[src/rtl/bus_arbiter_rr.sv]
// Round-robin arbiter for the shared system bus: registered one-hot grant,
// bounded tenure under contention and a fixed turnaround gap between owners.
module bus_arbiter_rr #(
    parameter  int NUM_DEVICES = 8,
    parameter  int C_WIDTH     = 8,
    parameter  int MAX_TENURE  = 16,
    parameter  int TURNAROUND  = 1,
    localparam int ID_W        = (NUM_DEVICES > 1) ? $clog2(NUM_DEVICES) : 1,
    localparam int TEN_W       = $clog2(MAX_TENURE),
    localparam int GAP_W       = $clog2(TURNAROUND + 1)
) (
    input  logic                           clk,
    input  logic                           reset_L,
    input  logic [NUM_DEVICES-1:0]         req,
    input  logic [NUM_DEVICES*C_WIDTH-1:0] ctrl_in,
    output logic [NUM_DEVICES-1:0]         ack,
    output logic [ID_W-1:0]                grant_id,
    output logic                           busy,
    output logic [C_WIDTH-1:0]             ctrl_out,
    output logic                           timeout
);

    // state | meaning
    // IDLE  | no owner, arbitrate on every edge
    // GRANT | ack held by grant_id, tenure counter running
    // GAP   | turnaround, ack low, arbitrate on the last gap edge
    typedef enum logic [1:0] {IDLE, GRANT, GAP} state_t;

    localparam int                SUM_W     = ID_W + 1;
    localparam logic [SUM_W-1:0]  NUM_DEV_W = SUM_W'(NUM_DEVICES);
    localparam logic [TEN_W-1:0]  TEN_LAST  = TEN_W'(MAX_TENURE - 1);
    localparam logic [GAP_W-1:0]  GAP_LAST  = GAP_W'(TURNAROUND - 1);
    localparam logic [ID_W-1:0]   LAST_RST  = ID_W'(NUM_DEVICES - 1);

    state_t                 state_q, state_d;
    logic [NUM_DEVICES-1:0] ack_d;
    logic [ID_W-1:0]        grant_id_d;
    logic [ID_W-1:0]        last_id_q, last_id_d;
    logic [TEN_W-1:0]       ten_cnt_q, ten_cnt_d;
    logic [GAP_W-1:0]       gap_cnt_q, gap_cnt_d;
    logic                   timeout_d;

    logic                   win_found;
    logic [ID_W-1:0]        win_id;
    logic [SUM_W-1:0]       scan_sum;
    logic [ID_W-1:0]        scan_idx;
    logic                   others_req;
    logic                   arb_now;

    logic [C_WIDTH-1:0]     ctrl_arr [NUM_DEVICES];

    for (genvar g = 0; g < NUM_DEVICES; g++) begin : g_ctrl
        assign ctrl_arr[g] = ctrl_in[g*C_WIDTH +: C_WIDTH];
    end

    assign busy       = |ack;
    assign ctrl_out   = busy ? ctrl_arr[grant_id] : '0;
    assign others_req = |(req & ~ack);

    // Scan starts one past the previous winner so the last owner ranks lowest.
    always_comb begin
        win_found = 1'b0;
        win_id    = '0;
        scan_sum  = '0;
        scan_idx  = '0;
        for (int i = 1; i <= NUM_DEVICES; i++) begin
            scan_sum = {1'b0, last_id_q} + SUM_W'(i);
            if (scan_sum >= NUM_DEV_W) begin
                scan_sum = scan_sum - NUM_DEV_W;
            end
            scan_idx = scan_sum[ID_W-1:0];
            if (!win_found && req[scan_idx]) begin
                win_found = 1'b1;
                win_id    = scan_idx;
            end
        end
    end

    always_comb begin
        state_d    = state_q;
        ack_d      = ack;
        grant_id_d = grant_id;
        last_id_d  = last_id_q;
        ten_cnt_d  = ten_cnt_q;
        gap_cnt_d  = gap_cnt_q;
        timeout_d  = 1'b0;
        arb_now    = 1'b0;

        case (state_q)
            IDLE: begin
                arb_now = 1'b1;
            end
            GRANT: begin
                if (!req[grant_id]) begin
                    ack_d     = '0;
                    state_d   = GAP;
                    gap_cnt_d = '0;
                    ten_cnt_d = '0;
                end else if (ten_cnt_q == TEN_LAST) begin
                    // Saturated owner keeps the bus until someone else asks.
                    if (others_req) begin
                        ack_d     = '0;
                        timeout_d = 1'b1;
                        state_d   = GAP;
                        gap_cnt_d = '0;
                        ten_cnt_d = '0;
                    end
                end else begin
                    ten_cnt_d = ten_cnt_q + TEN_W'(1);
                end
            end
            GAP: begin
                if (gap_cnt_q == GAP_LAST) begin
                    arb_now = 1'b1;
                end else begin
                    gap_cnt_d = gap_cnt_q + GAP_W'(1);
                end
            end
            default: begin
                ack_d   = '0;
                state_d = IDLE;
            end
        endcase

        if (arb_now) begin
            if (win_found) begin
                state_d    = GRANT;
                ack_d      = NUM_DEVICES'(1) << win_id;
                grant_id_d = win_id;
                last_id_d  = win_id;
                ten_cnt_d  = '0;
            end else begin
                state_d = IDLE;
            end
        end
    end

    always_ff @(posedge clk or negedge reset_L) begin
        if (!reset_L) begin
            state_q   <= IDLE;
            ack       <= '0;
            grant_id  <= '0;
            last_id_q <= LAST_RST;
            ten_cnt_q <= '0;
            gap_cnt_q <= '0;
            timeout   <= 1'b0;
        end else begin
            state_q   <= state_d;
            ack       <= ack_d;
            grant_id  <= grant_id_d;
            last_id_q <= last_id_d;
            ten_cnt_q <= ten_cnt_d;
            gap_cnt_q <= gap_cnt_d;
            timeout   <= timeout_d;
        end
    end

endmodule

[config.mk]
export PLATFORM = ihp-sg13g2
export DESIGN_NAME = bus_arbiter_rr
export DESIGN_NICKNAME = d
export VERILOG_FILES = /design/src/rtl/bus_arbiter_rr.sv
export SDC_FILE = /design/constraint.sdc
export NUM_CORES = 1
export LEC_CHECK = 0
export BUFFER_PORTS_ARGS = -buffer_cell sg13g2_buf_2
export CELL_PAD_IN_SITES_DETAIL_PLACEMENT = 0
export CELL_PAD_IN_SITES_GLOBAL_PLACEMENT = 1
export CORE_ASPECT_RATIO = 2
export CORE_UTILIZATION = 46
export DETAILED_ROUTE_END_ITERATION = 7
export PLACE_DENSITY = 0.93
export SETUP_SLACK_MARGIN = 0.4
export SYNTH_ARGS = -nofsm -noshare
export SYNTH_HDL_FRONTEND = slang
export SYNTH_SLANG_ARGS = --single-unit
[constraint.sdc]
create_clock -name clk -period 2.6 [get_ports clk]
set_input_delay 0.13 -clock clk [delete_from_list [all_inputs] [get_ports clk]]
set_output_delay 0.13 -clock clk [all_outputs]
set_load 0.01 [all_outputs]
==> implementation parameters, run 1 <==
Parameter                              Value

Pwr
  Pwr dens    between 500 and 600 nW/um^2
  Clock Power Share    0.076
  Cell-internal power    between 1.5 and 2 mW
  Net switching fraction of the power    0.3943
  Sequential share of power    0.228
  Peak ir drop on the vdd network    ~5.2 mV
  Static power due to leakage    333.0 nW
  Portion of total power attributed to combinational logic    0.696
  Switching power    approximately 1.2 mW

Outcome
  Result of the run    finished clean

Global route
  Initial antenna violation count    0
  Via count of the first global-routing pass    between 2k and 3k
  GRT overflow    0
  Pin count of the biggest net entering global routing    9
  Global-route wire length before repair    about 19000 microns
  GRT Util Overall    0.08989

Logic synthesis
  Gate count of the mapped netlist    291
  Count of synthesis-stage warnings from yosys    1
  Post-synthesis sequential area ratio    0.2098
  Yosys top cell area share    0.2564
  Synthesized-area fraction occupied by ao, oa, aoi and oai cells    0.1553
  Count of different cell masters after synthesis    32
  Average cell area after synthesis    about 17 sq um
  Summed instance area of the synthesized netlist    ~4900 sq um
  Count of state elements after synthesis    21
  Largest family of logic cells by synthesized area    multiplexers
  Library cell occupying the most area in the post-synthesis netlist    sg13g2_mux4_1
  Simple-gate portion of the synthesized area    0.1761
  Multiplexer share of the synthesized area    0.3030
  Share of the synthesized netlist area taken by xor and xnor gates    0
  Cell types with the largest area share after synthesis    sg13g2_mux4_1 26%, sg13g2_dfrbpq_1 21%, sg13g2_buf_8 7.2%
  Synthesized Nets    365

STA
  Fmax    around 500 MHz
  Slew margin rel.    0.8511
  Skew final    0.001148 ns
  Hold violation total from the final report    0
  Number of pins with negative max-slew slack in the final report    0
  Ratio of final minimum period to clock period    0.7696
  RSZ-0062 raised after global routing    no
  Setup TNS after final layout    0 ns
  Worst Tran Pin Value    ~0.37 ns
  Setup-failing EPs final    0
  PnR worst setup slack    approximately 0.60 ns
  Fin crit period    2.001 ns
  Max-fanout violation count    0

Drt
  Top routing layer used    Metal4
  Number of antenna-violating nets in the routed design    0
  Detail Route Metal3 WL    around 3900 microns
  Routed via count divided by cell count    between 6 and 7
  Metal2 WL    7490 microns
  Metal4 Routed Length    between 1000 and 1500 microns
  Routed wire length    12480 microns
  Router iterations before antenna repair    4
  Total number of vias    between 2k and 3k
  Average wire per cell in the routed design    around 31 microns
  Number of remaining DRC errors    0
  Drt first-iter violations    between 200 and 250

Setup path
  Critical path data required time    roughly 2.6 ns
  FF-to-FF setup slack    0.60 ns
  Worst-path maximum fanout    8
  Category of the most critical setup path    flop to flop
  Cell with the largest stage delay on the worst path    sg13g2_dfrbpq_2
  Worst setup EP type    flop
  Startpoint class of the critical path    flop
  Crit path cell chain    buf_4 > buf_2 > mux2_2 > mux4_1 > nor3_2 > a221oi_1 > o21ai_1 > mux4_1 > buf_1 > nor3_1 > a21o_1
  Critical Path AT    2.03 ns
  Delay of the slowest critical-path stage    between 0.2 and 0.25 ns
  CP most frequent cell    sg13g2_mux4_1

Clocking
  Hold-fix buffers at CTS    0
  Root Driver    sg13g2_buf_8
  TritonCTS buffer count    5
  # H-tree levels    2
  Clock tree buffer depth    2
  Clock Pin Slew Worst Setup and Hold Paths    around 0.03 ns
  Clock insertion delay at the later pin of the skew report    0.14 ns
  CTS tree    built
  Clock net sink count    21

Place
  Post-DP HPWL    ~11000 microns
  Worst slack, placed    0.4443 ns
  Post-placement cell area    5391 sq um
  Placer's final routability congestion estimate    ~0.57
  Port buffer count    94
  Number of placed instances, taps included    388

Die
  Boundary pin count    95
  Tapcell count    0
  Die area    around 20000 sq um
  Placeable core region    10410 sq um
  Standard-cell rows    38
  Chip height    approximately 180 microns
  Die X    about 110 microns
  Starting density of the core    0.4711

Layout
  Summed area of non-filler cells in the final layout    roughly 5600 sq um
  Layout Area Growth over Synthesis    13.69%
  Final layout net count    between 400 and 500
  Core utilization of the finished layout    0.5356
  Fraction of final layout cells with drive strength greater than 1    0.2997
  Diodes inserted    0
  Commonest non-fill, non-tap cells in the layout    96 x sg13g2_buf_2, 35 x sg13g2_buf_1, 33 x sg13g2_mux4_1, 33 x sg13g2_a21oi_1, 21 x sg13g2_inv_1
  Most common library cell in the layout ignoring fill and taps    sg13g2_buf_2
  Count of placed standard cells in the final layout, fillers left out    slightly below 400

Hold path
  HP Class    primary input to async pin

Job
  Max capacitance violation total    0
[worst max-delay path: cells and delay by family (launching register included)]
family / cells / cell delay, ns
AOI/OAI and AO/OA: 3 / 0.39
buffers and inverters: 3 / 0.45
DFF: 1 / 0.24
muxes: 3 / 0.60
and+or+nand+nor: 2 / 0.20
[cell type report]
cell class	instances	area, sq um
Sequential cell	21	1032
Timing Repair Buffer	134	1178
Multi-Input combinational cell	215	3123
Fill cell	610	4835
Inverter	19	108.9
Clock inverter	3	16.33
Clock buffer	5	117.9
[sequential cells by signal, indices dropped and copies added (netlist names)]
| register | flops |
|---|---|
| ack | 8 |
| ten_cnt_q | 4 |
| last_id_q | 3 |
| grant_id | 3 |
| timeout | 1 |
| state_q | 2 |
[power by group through the flow]
stage | registers [mW] | clock network [mW] | logic, mW
global placement | 0.678 | 0 | 2.01
detailed placement | 0.684 | 0 | 2.03
CTS | 0.680 | 0.231 | 2.04
floorplan | 0.644 | 0 | 1.84
finish | 0.684 | 0.227 | 2.09
global route | 0.699 | 0.248 | 2.26
[per-stage QoR]
| step | hold slack (ns) | total power, mW |
|---|---|---|
| 2_1_floorplan | 0.2270 | 2.481 |
| 3_3_place_gp | 0.3041 | 2.684 |
| 3_5_place_dp | 0.3304 | 2.716 |
| 4_1_cts | 0.2033 | 2.953 |
| 5_1_grt | 0.2010 | 3.208 |
| 6_report | 0.2053 | 2.999 |
[layer usage]
metal   vias up  GRT usage
Metal1     1336          -
Metal2     1250     0.2924
Metal3      143    0.09497
Metal4        0  0.0009804
Metal5        -          0
[Yosys cell counts]
| cell | instances |
|---|---|
| sg13g2_and2_1 | 4 |
| sg13g2_nor3_2 | 2 |
| sg13g2_nor2b_1 | 7 |
| sg13g2_nor3_1 | 8 |
| sg13g2_nand2b_1 | 16 |
| sg13g2_a221oi_1 | 3 |
| sg13g2_or2_1 | 2 |
| sg13g2_or2_2 | 2 |
| sg13g2_buf_1 | 8 |
| sg13g2_nand4_1 | 4 |
| sg13g2_inv_1 | 18 |
| sg13g2_nor2_1 | 14 |
| sg13g2_dfrbpq_1 | 21 |
| sg13g2_o21ai_1 | 16 |
| sg13g2_buf_8 | 15 |
| sg13g2_mux2_2 | 6 |
| sg13g2_or3_1 | 3 |
| sg13g2_buf_16 | 3 |
| sg13g2_nand3_1 | 4 |
| sg13g2_nand2_2 | 1 |
| sg13g2_nand2_1 | 19 |
| sg13g2_inv_4 | 1 |
| sg13g2_and3_1 | 3 |
| sg13g2_mux4_1 | 33 |
| sg13g2_a21oi_1 | 33 |
| sg13g2_buf_2 | 7 |
| sg13g2_nand3b_1 | 1 |
| sg13g2_buf_4 | 3 |
| sg13g2_mux2_1 | 6 |
| sg13g2_a22oi_1 | 10 |
| sg13g2_nor4_1 | 5 |
| sg13g2_a21o_1 | 13 |
[cells by family after synthesis]
| kind of cell | after synthesis |
|---|---|
| buffers and inverters | 55 |
| and+or+nand+nor | 95 |
| AOI/OAI and AO/OA | 75 |
| DFF | 21 |
| muxes | 45 |
[final timing paths]
check	from	endpoint	depth (start not counted)
worst min register to register	ten_cnt_q[3]	ten_cnt_q[3]	2
max in group asynchronous	reset_L	last_id_q[2]	3
worst max-delay path	last_id_q[1]	ack[4]	11
min in group clk	ten_cnt_q[3]	ten_cnt_q[3]	2
worst max register to register	last_id_q[1]	ack[4]	11
worst min-delay path	reset_L	state_q[1]	1
[repair_timing]
item,CTS,global route
resized for setup,0,9
setup buffers,0,1
endpoints found under the setup margin,0,9
(Power assumes the default switching activity.)
==> run 2: changes to the inputs <==
ABC_AREA = 1   (was not set)
CORE_UTILIZATION = 37   (was 46)
PLACE_DENSITY = 0.87   (was 0.93)
clock period = 1.9 ns   (was 2.6 ns; I/O delays follow)
==> run 2 against run 1 <==
Final area grew 4.2%; sequential share of layout area shrank 0.72 points; register-to-register slack lost 0.42 ns; clock skew grew 0.0021 ns; setup slack lost 0.42 ns; area after synthesis shrank 15%; critical path depth grew 4; maximum frequency grew 16%; critical endpoint is now last_id_q[1]; largest cell class unchanged.
==> implementation parameters, run 2 <==
Parameter                              Value

Layout
  Register bank with the most flops    ack
  Layout Area Growth over Synthesis    39.81%
  Number of flip-flops in the largest register    8
  Summed area of non-filler cells in the final layout    roughly 5800 sq um
  Fraction of final layout cells with drive strength greater than 1    0.3303
  Core utilization of the finished layout    0.5299
  Diodes inserted    0
  Most common library cell in the layout ignoring fill and taps    sg13g2_buf_2
  Final layout net count    ~620
  Registers with the most flip-flops    ack x8, ten_cnt_q x4
  Commonest non-fill, non-tap cells in the layout    107 x sg13g2_buf_2, 73 x sg13g2_nand2_1, 46 x sg13g2_inv_1, 46 x sg13g2_o21ai_1, 37 x sg13g2_buf_1

Clocking
  Clock insertion delay at the later pin of the skew report    ~0.14 ns
  Clock Pin Slew Worst Setup and Hold Paths    about 0.030 ns
  Clock net sink count    21
  # H-tree levels    2
  CTS tree    built
  Root Driver    sg13g2_buf_8
  Clock tree buffer depth    2
  TritonCTS buffer count    5

Global route
  GRT Util Overall    0.09201
  Initial antenna violation count    0
  GRT overflow    0
  Pin count of the biggest net entering global routing    9
  Via count of the first global-routing pass    between 2k and 3k
  Global-route wire length before repair    ~20000 microns

Setup path
  Endpoint of the lowest-slack register-to-register path    last_id_q[1]
  Crit path cell chain    xnor2_1 > buf_2 > nand2_2 > o21ai_1 > nor2_1 > nor2_2 > nand3_1 > nor2_1 > nand3_1 > buf_2 > a21oi_2 > nor2_2 > nand2_2 > buf_1 > o21ai_1
  Startpoint class of the critical path    flop
  Category of the most critical setup path    flop to flop
  FF-to-FF setup slack    about 0.17 ns
  Cell with the largest stage delay on the worst path    sg13g2_dfrbpq_2
  Worst-path maximum fanout    5
  Critical path data required time    1.92 ns
  Worst setup EP type    flop
  Delay of the slowest critical-path stage    0.21 ns
  RR Startpoint    last_id_q[1]
  Count of cells along the worst register-to-register path    15
  Critical Path AT    1.74 ns

Outcome
  Result of the run    finished clean

Drt
  Routed wire length    between 10000 and 15000 microns
  Total number of vias    3201
  Routed via count divided by cell count    approximately 5.8
  Router iterations before antenna repair    4
  Number of antenna-violating nets in the routed design    0
  Number of remaining DRC errors    0
  Average wire per cell in the routed design    about 25 microns
  Drt first-iter violations    between 200 and 300

STA
  Max-fanout violation count    0
  Fin crit period    between 1.5 and 2 ns
  Setup-failing EPs final    0
  Number of pins with negative max-slew slack in the final report    0
  Slew margin rel.    0.9159
  Ratio of final minimum period to clock period    0.9079
  RSZ-0062 raised after global routing    yes
  Worst Tran Pin Value    between 0.2 and 0.25 ns
  Hold violation total from the final report    0
  Skew final    0.003279 ns
  Fmax    slightly below 600 MHz

Die
  Die X    110.0 microns
  Placeable core region    ~11000 sq um
  Die area    20330 sq um
  Boundary pin count    95
  Standard-cell rows    39
  Tapcell count    0
  Chip height    roughly 180 microns
  Starting density of the core    0.3790

Place
  Port buffer count    94
  Post-DP HPWL    between 10000 and 15000 microns
  Post-placement cell area    roughly 5200 sq um
  Placer's final routability congestion estimate    0.5816

Logic synthesis
  Count of synthesis-stage warnings from yosys    1
  Leading register cell type out of synthesis    sg13g2_dfrbpq_1
  Average cell area after synthesis    10.42 sq um
  Cell with the most instances after synthesis    sg13g2_nand2_1
  Library cell occupying the most area in the post-synthesis netlist    sg13g2_dfrbpq_1
  Post-synthesis sequential area ratio    0.2475
  Summed instance area of the synthesized netlist    4157 sq um
  Count of different cell masters after synthesis    24
  Cell types with the largest area share after synthesis    sg13g2_dfrbpq_1 25%, sg13g2_nand2_1 18%, sg13g2_o21ai_1 10%
  Gate count of the mapped netlist    ~400
  Synthesized Nets    about 470
  Top post-synthesis cells by count    101 x sg13g2_nand2_1, 47 x sg13g2_inv_1, 46 x sg13g2_o21ai_1, 44 x sg13g2_nor2_1, 39 x sg13g2_a21oi_1
  Count of state elements after synthesis    21
  Yosys top cell area share    0.2475

Job
  Max capacitance violation total    0

Hold path
  HP Class    primary input to async pin
-- run 2: changes by cell type in the layout (fill, tap and decap cells not counted), sizes merged, moves of 24 or more --
| cell | before | now |
|---|---|---|
| mux4 | 33 | 0 |
| nand3 | 4 | 28 |
| o21ai | 16 | 46 |
| inv | 22 | 52 |
| nand2 | 20 | 101 |
| nor2 | 14 | 46 |
-- run 2: how the worst max path moves through the flow --
stage | startpoint | endpoint | slack [ns] | cells past startpoint
2_1_floorplan | last_id_q[0] | ack[1] | 0.26 | 12
3_5_place_dp | last_id_q[0] | ack[0] | -0.07 | 15
5_1_grt | last_id_q[1] | ack[6] | 0.04 | 14
6_report | last_id_q[1] | last_id_q[1] | 0.17 | 15
4_1_cts | last_id_q[0] | ack[0] | 0.21 | 16
3_3_place_gp | last_id_q[0] | ack[0] | -0.02 | 15
-- run 2: what timing repair did --
| action | 4_1_cts | 5_1_grt |
|---|---|---|
| setup endpoints to repair | 26 | 25 |
| hold endpoints to repair | 0 | 0 |
| gates cloned | 0 | 0 |
| resized for setup | 39 | 41 |
| hold buffers | 0 | 0 |
| pin swaps | 25 | 25 |
| setup buffers | 16 | 7 |
-- run 2: cell families (layout without fill, tap and decap cells) --
logic type | after synthesis | in the layout | synth area share
xor+xnor | 3 | 3 | 0.01048
mux | 8 | 8 | 0.03492
compound gates | 99 | 99 | 0.2221
simple gates | 205 | 205 | 0.3903
flops | 21 | 21 | 0.2475
buf+inv | 63 | 212 | 0.09473
-- run 2: area by class of cell --
class / instances / area, sq um
flip-flops and latches: 21 / 1034
repair buffers: 155 / 1444
inverters: 49 / 281.2
clock buffers: 5 / 117.9
fillers: 701 / 5157
clock inverters: 3 / 16.33
multi-input cells: 315 / 2918
-- run 2: layer usage --
layer   up-vias  share of wire  global-route usage  routed length, microns
Metal5        -              0                   0                       0
Metal3      142           0.33             0.09982                    4472
Metal1     1628              -                   -                       -
Metal2     1431           0.57              0.2895                    7657
Metal4        0           0.10            0.007466                    1418
-- run 2: metrics by stage --
step | hold WS (ns) | setup TNS [ns] | setup slack (ns) | std cells
after detailed placement | 0.2889 | -0.5183 | -0.07289 | 517
after floorplan | 0.1920 | 0 | 0.2633 | 399
after global routing | 0.1731 | 0 | 0.03750 | 548
final | 0.1756 | 0 | 0.1749 | 548
after CTS | 0.1713 | 0 | 0.2126 | 541
after global placement | 0.2816 | -0.06761 | -0.02126 | 517
-- run 2: worst max-delay path, delay by kind of cell (launching register included) --
family	cells	cell delay, ns
AO/OA/AOI/OAI	3	0.22
buffers and inverters	3	0.36
XOR/XNOR	1	0.18
flip-flops	1	0.21
AND/OR/NAND/NOR	8	0.63
Power of run 2 is left out: the tool's default activity adds up to more than one toggle a clock period on the data nets, which glitch-free logic cannot reach.
==> run 3: changes to the inputs <==
CTS_BUF_LIST = sg13g2_buf_4   (was not set)
==> run 3 against run 2 <==
Critical path depth rose by 1; cell count increased by 1.3%; highest routed layer is now Metal5; sequential cell count stayed put; count of clock-buffer cells in the layout unchanged; register-to-register slack worse by 0.05 ns; sequential share of layout area is essentially flat; via count is 3.4% higher.
==> implementation parameters, run 3 (synthesis results as in run 2) <==
Parameter                              Value

Outcome
  Result of the run    finished clean

Clocking
  Clock insertion delay at the later pin of the skew report    around 0.20 ns
  Clock Pin Slew Worst Setup and Hold Paths    0.05 ns
  TritonCTS buffer count    5
  Clock net sink count    21
  # H-tree levels    2
  CTS tree    built
  Hold-fix buffers at CTS    0
  Root Driver    sg13g2_buf_4
  Clock tree buffer depth    2

Layout
  Commonest non-fill, non-tap cells in the layout    111 x sg13g2_buf_2, 78 x sg13g2_nand2_1, 46 x sg13g2_o21ai_1
  Layout Area Growth over Synthesis    40.11%
  Number of flip-flops in the largest register    8
  Fraction of final layout cells with drive strength greater than 1    0.3315
  Final-layout fill cell count    709
  Diodes inserted    0
  Final layout net count    around 630
  Most common library cell in the layout ignoring fill and taps    sg13g2_buf_2
  Register bank with the most flops    ack
  Registers with the most flip-flops    ack x8, ten_cnt_q x4
  Count of placed standard cells in the final layout, fillers left out    555

STA
  RSZ-0062 raised after global routing    yes
  Number of pins with negative max-slew slack in the final report    0
  Fmax    ~560 MHz
  Slew margin rel.    0.9159
  Setup-failing EPs final    0
  Worst Tran Pin Value    0.2109 ns
  Hold violation total from the final report    0
  Worst hold slack after final layout    0.1194 ns
  Fin crit period    between 1.5 and 2 ns
  Setup TNS after final layout    0 ns
  Max-fanout violation count    0
  Ratio of final minimum period to clock period    0.9336
  Skew final    0.005080 ns

Setup path
  Worst setup EP type    flop
  RR Startpoint    last_id_q[0]
  Critical Path AT    around 1.8 ns
  FF-to-FF setup slack    0.13 ns
  Category of the most critical setup path    flop to flop
  Startpoint class of the critical path    flop
  Endpoint of the lowest-slack register-to-register path    last_id_q[1]
  Worst-path maximum fanout    6
  Critical path data required time    slightly below 2 ns
  Count of cells along the worst register-to-register path    16

Place
  Number of placed instances, taps included    between 500 and 600
  Port buffer count    between 90 and 100
  Post-DP HPWL    ~11000 microns
  Placer's final routability congestion estimate    0.5816

Die
  Standard-cell rows    39
  Starting density of the core    0.3790
  Chip height    between 150 and 200 microns
  Tapcell count    0
  Placeable core region    around 11000 sq um
  Die area    between 20000 and 25000 sq um
  Boundary pin count    between 90 and 100
  Die X    ~110 microns

Drt
  Number of antenna-violating nets in the routed design    0
  Average wire per cell in the routed design    around 25 microns
  Drt first-iter violations    280
  Metal2 WL    about 7600 microns
  Detail Route Metal3 WL    around 4600 microns
  Routed wire length    13760 microns
  Routed via count divided by cell count    roughly 6.0
  Number of remaining DRC errors    0
  Router iterations before antenna repair    5
  Metal4 Routed Length    between 1500 and 2000 microns
  Total number of vias    roughly 3.3k

Global route
  Initial antenna violation count    0
  GRT overflow    0
  Via count of the first global-routing pass    between 2k and 3k
  GRT Util Overall    0.09252
  Global-route wire length before repair    between 20000 and 25000 microns
  Pin count of the biggest net entering global routing    9

Job
  Max capacitance violation total    0

Hold path
  HP Class    primary input to async pin
==> run 3: metal layers <==
| metal | vias up | global-route usage | part of all wire |
|---|---|---|---|
| Metal1 | 1635 | - | - |
| Metal5 | - | 0 | 0.000073 |
| Metal2 | 1488 | 0.2946 | 0.55 |
| Metal4 | 2 | 0.006744 | 0.12 |
| Metal3 | 186 | 0.09842 | 0.33 |
==> run 3: final cells by class <==
class	count	area (sq um)	area share
timing repair buffer	162	1504	0.2583
inverter	49	286.7	0.04922
multi-input combinational	315	2908	0.4994
sequential	21	1036	0.1779
clock buffer	5	72.58	0.01246
clock inverter	3	16.33	0.002804
==> run 3: worst max path at each step <==
stage,to,from,slack (ns)
2_1_floorplan,ack[1],last_id_q[0],0.26
3_3_place_gp,ack[0],last_id_q[0],-0.02
3_5_place_dp,ack[0],last_id_q[0],-0.07
4_1_cts,ack[0],last_id_q[0],0.24
5_1_grt,ack[6],last_id_q[0],0.03
6_report,last_id_q[1],last_id_q[0],0.13
==> run 3: repair_timing <==
| action | CTS | global route |
|---|---|---|
| gates resized for setup | 51 | 34 |
| setup buffers | 20 | 10 |
| pin swaps | 20 | 20 |
| endpoints found under the setup margin | 26 | 26 |
| endpoints found under the hold margin | 0 | 0 |
==> run 3: critical path, cell delays in order (launching register included) <==
cell and delay [ns]:
sg13g2_dfrbpq_2 0.23, sg13g2_xnor2_1 0.18, sg13g2_buf_2 0.15, sg13g2_nand2_1 0.05
sg13g2_o21ai_1 0.07, sg13g2_nand2_1 0.14, sg13g2_inv_2 0.06, sg13g2_nor2_2 0.04
sg13g2_buf_1 0.07, sg13g2_buf_1 0.07, sg13g2_buf_1 0.07, sg13g2_nand3_1 0.07
sg13g2_nand2_1 0.10, sg13g2_nand2_1 0.06, sg13g2_nand2_2 0.09, sg13g2_buf_1 0.08
sg13g2_o21ai_1 0.09
==> run 3: stage by stage <==
stage	setup slack [ns]	area [sq um]	util
floorplan	0.2633	4164	-
global placement	-0.02126	5186	0.4728
detailed placement	-0.07289	5186	0.4728
CTS	0.2358	5645	0.5146
global route	0.03214	5824	0.5310
finish	0.1262	5824	0.5310
Power of run 3 is left out for the same reason.
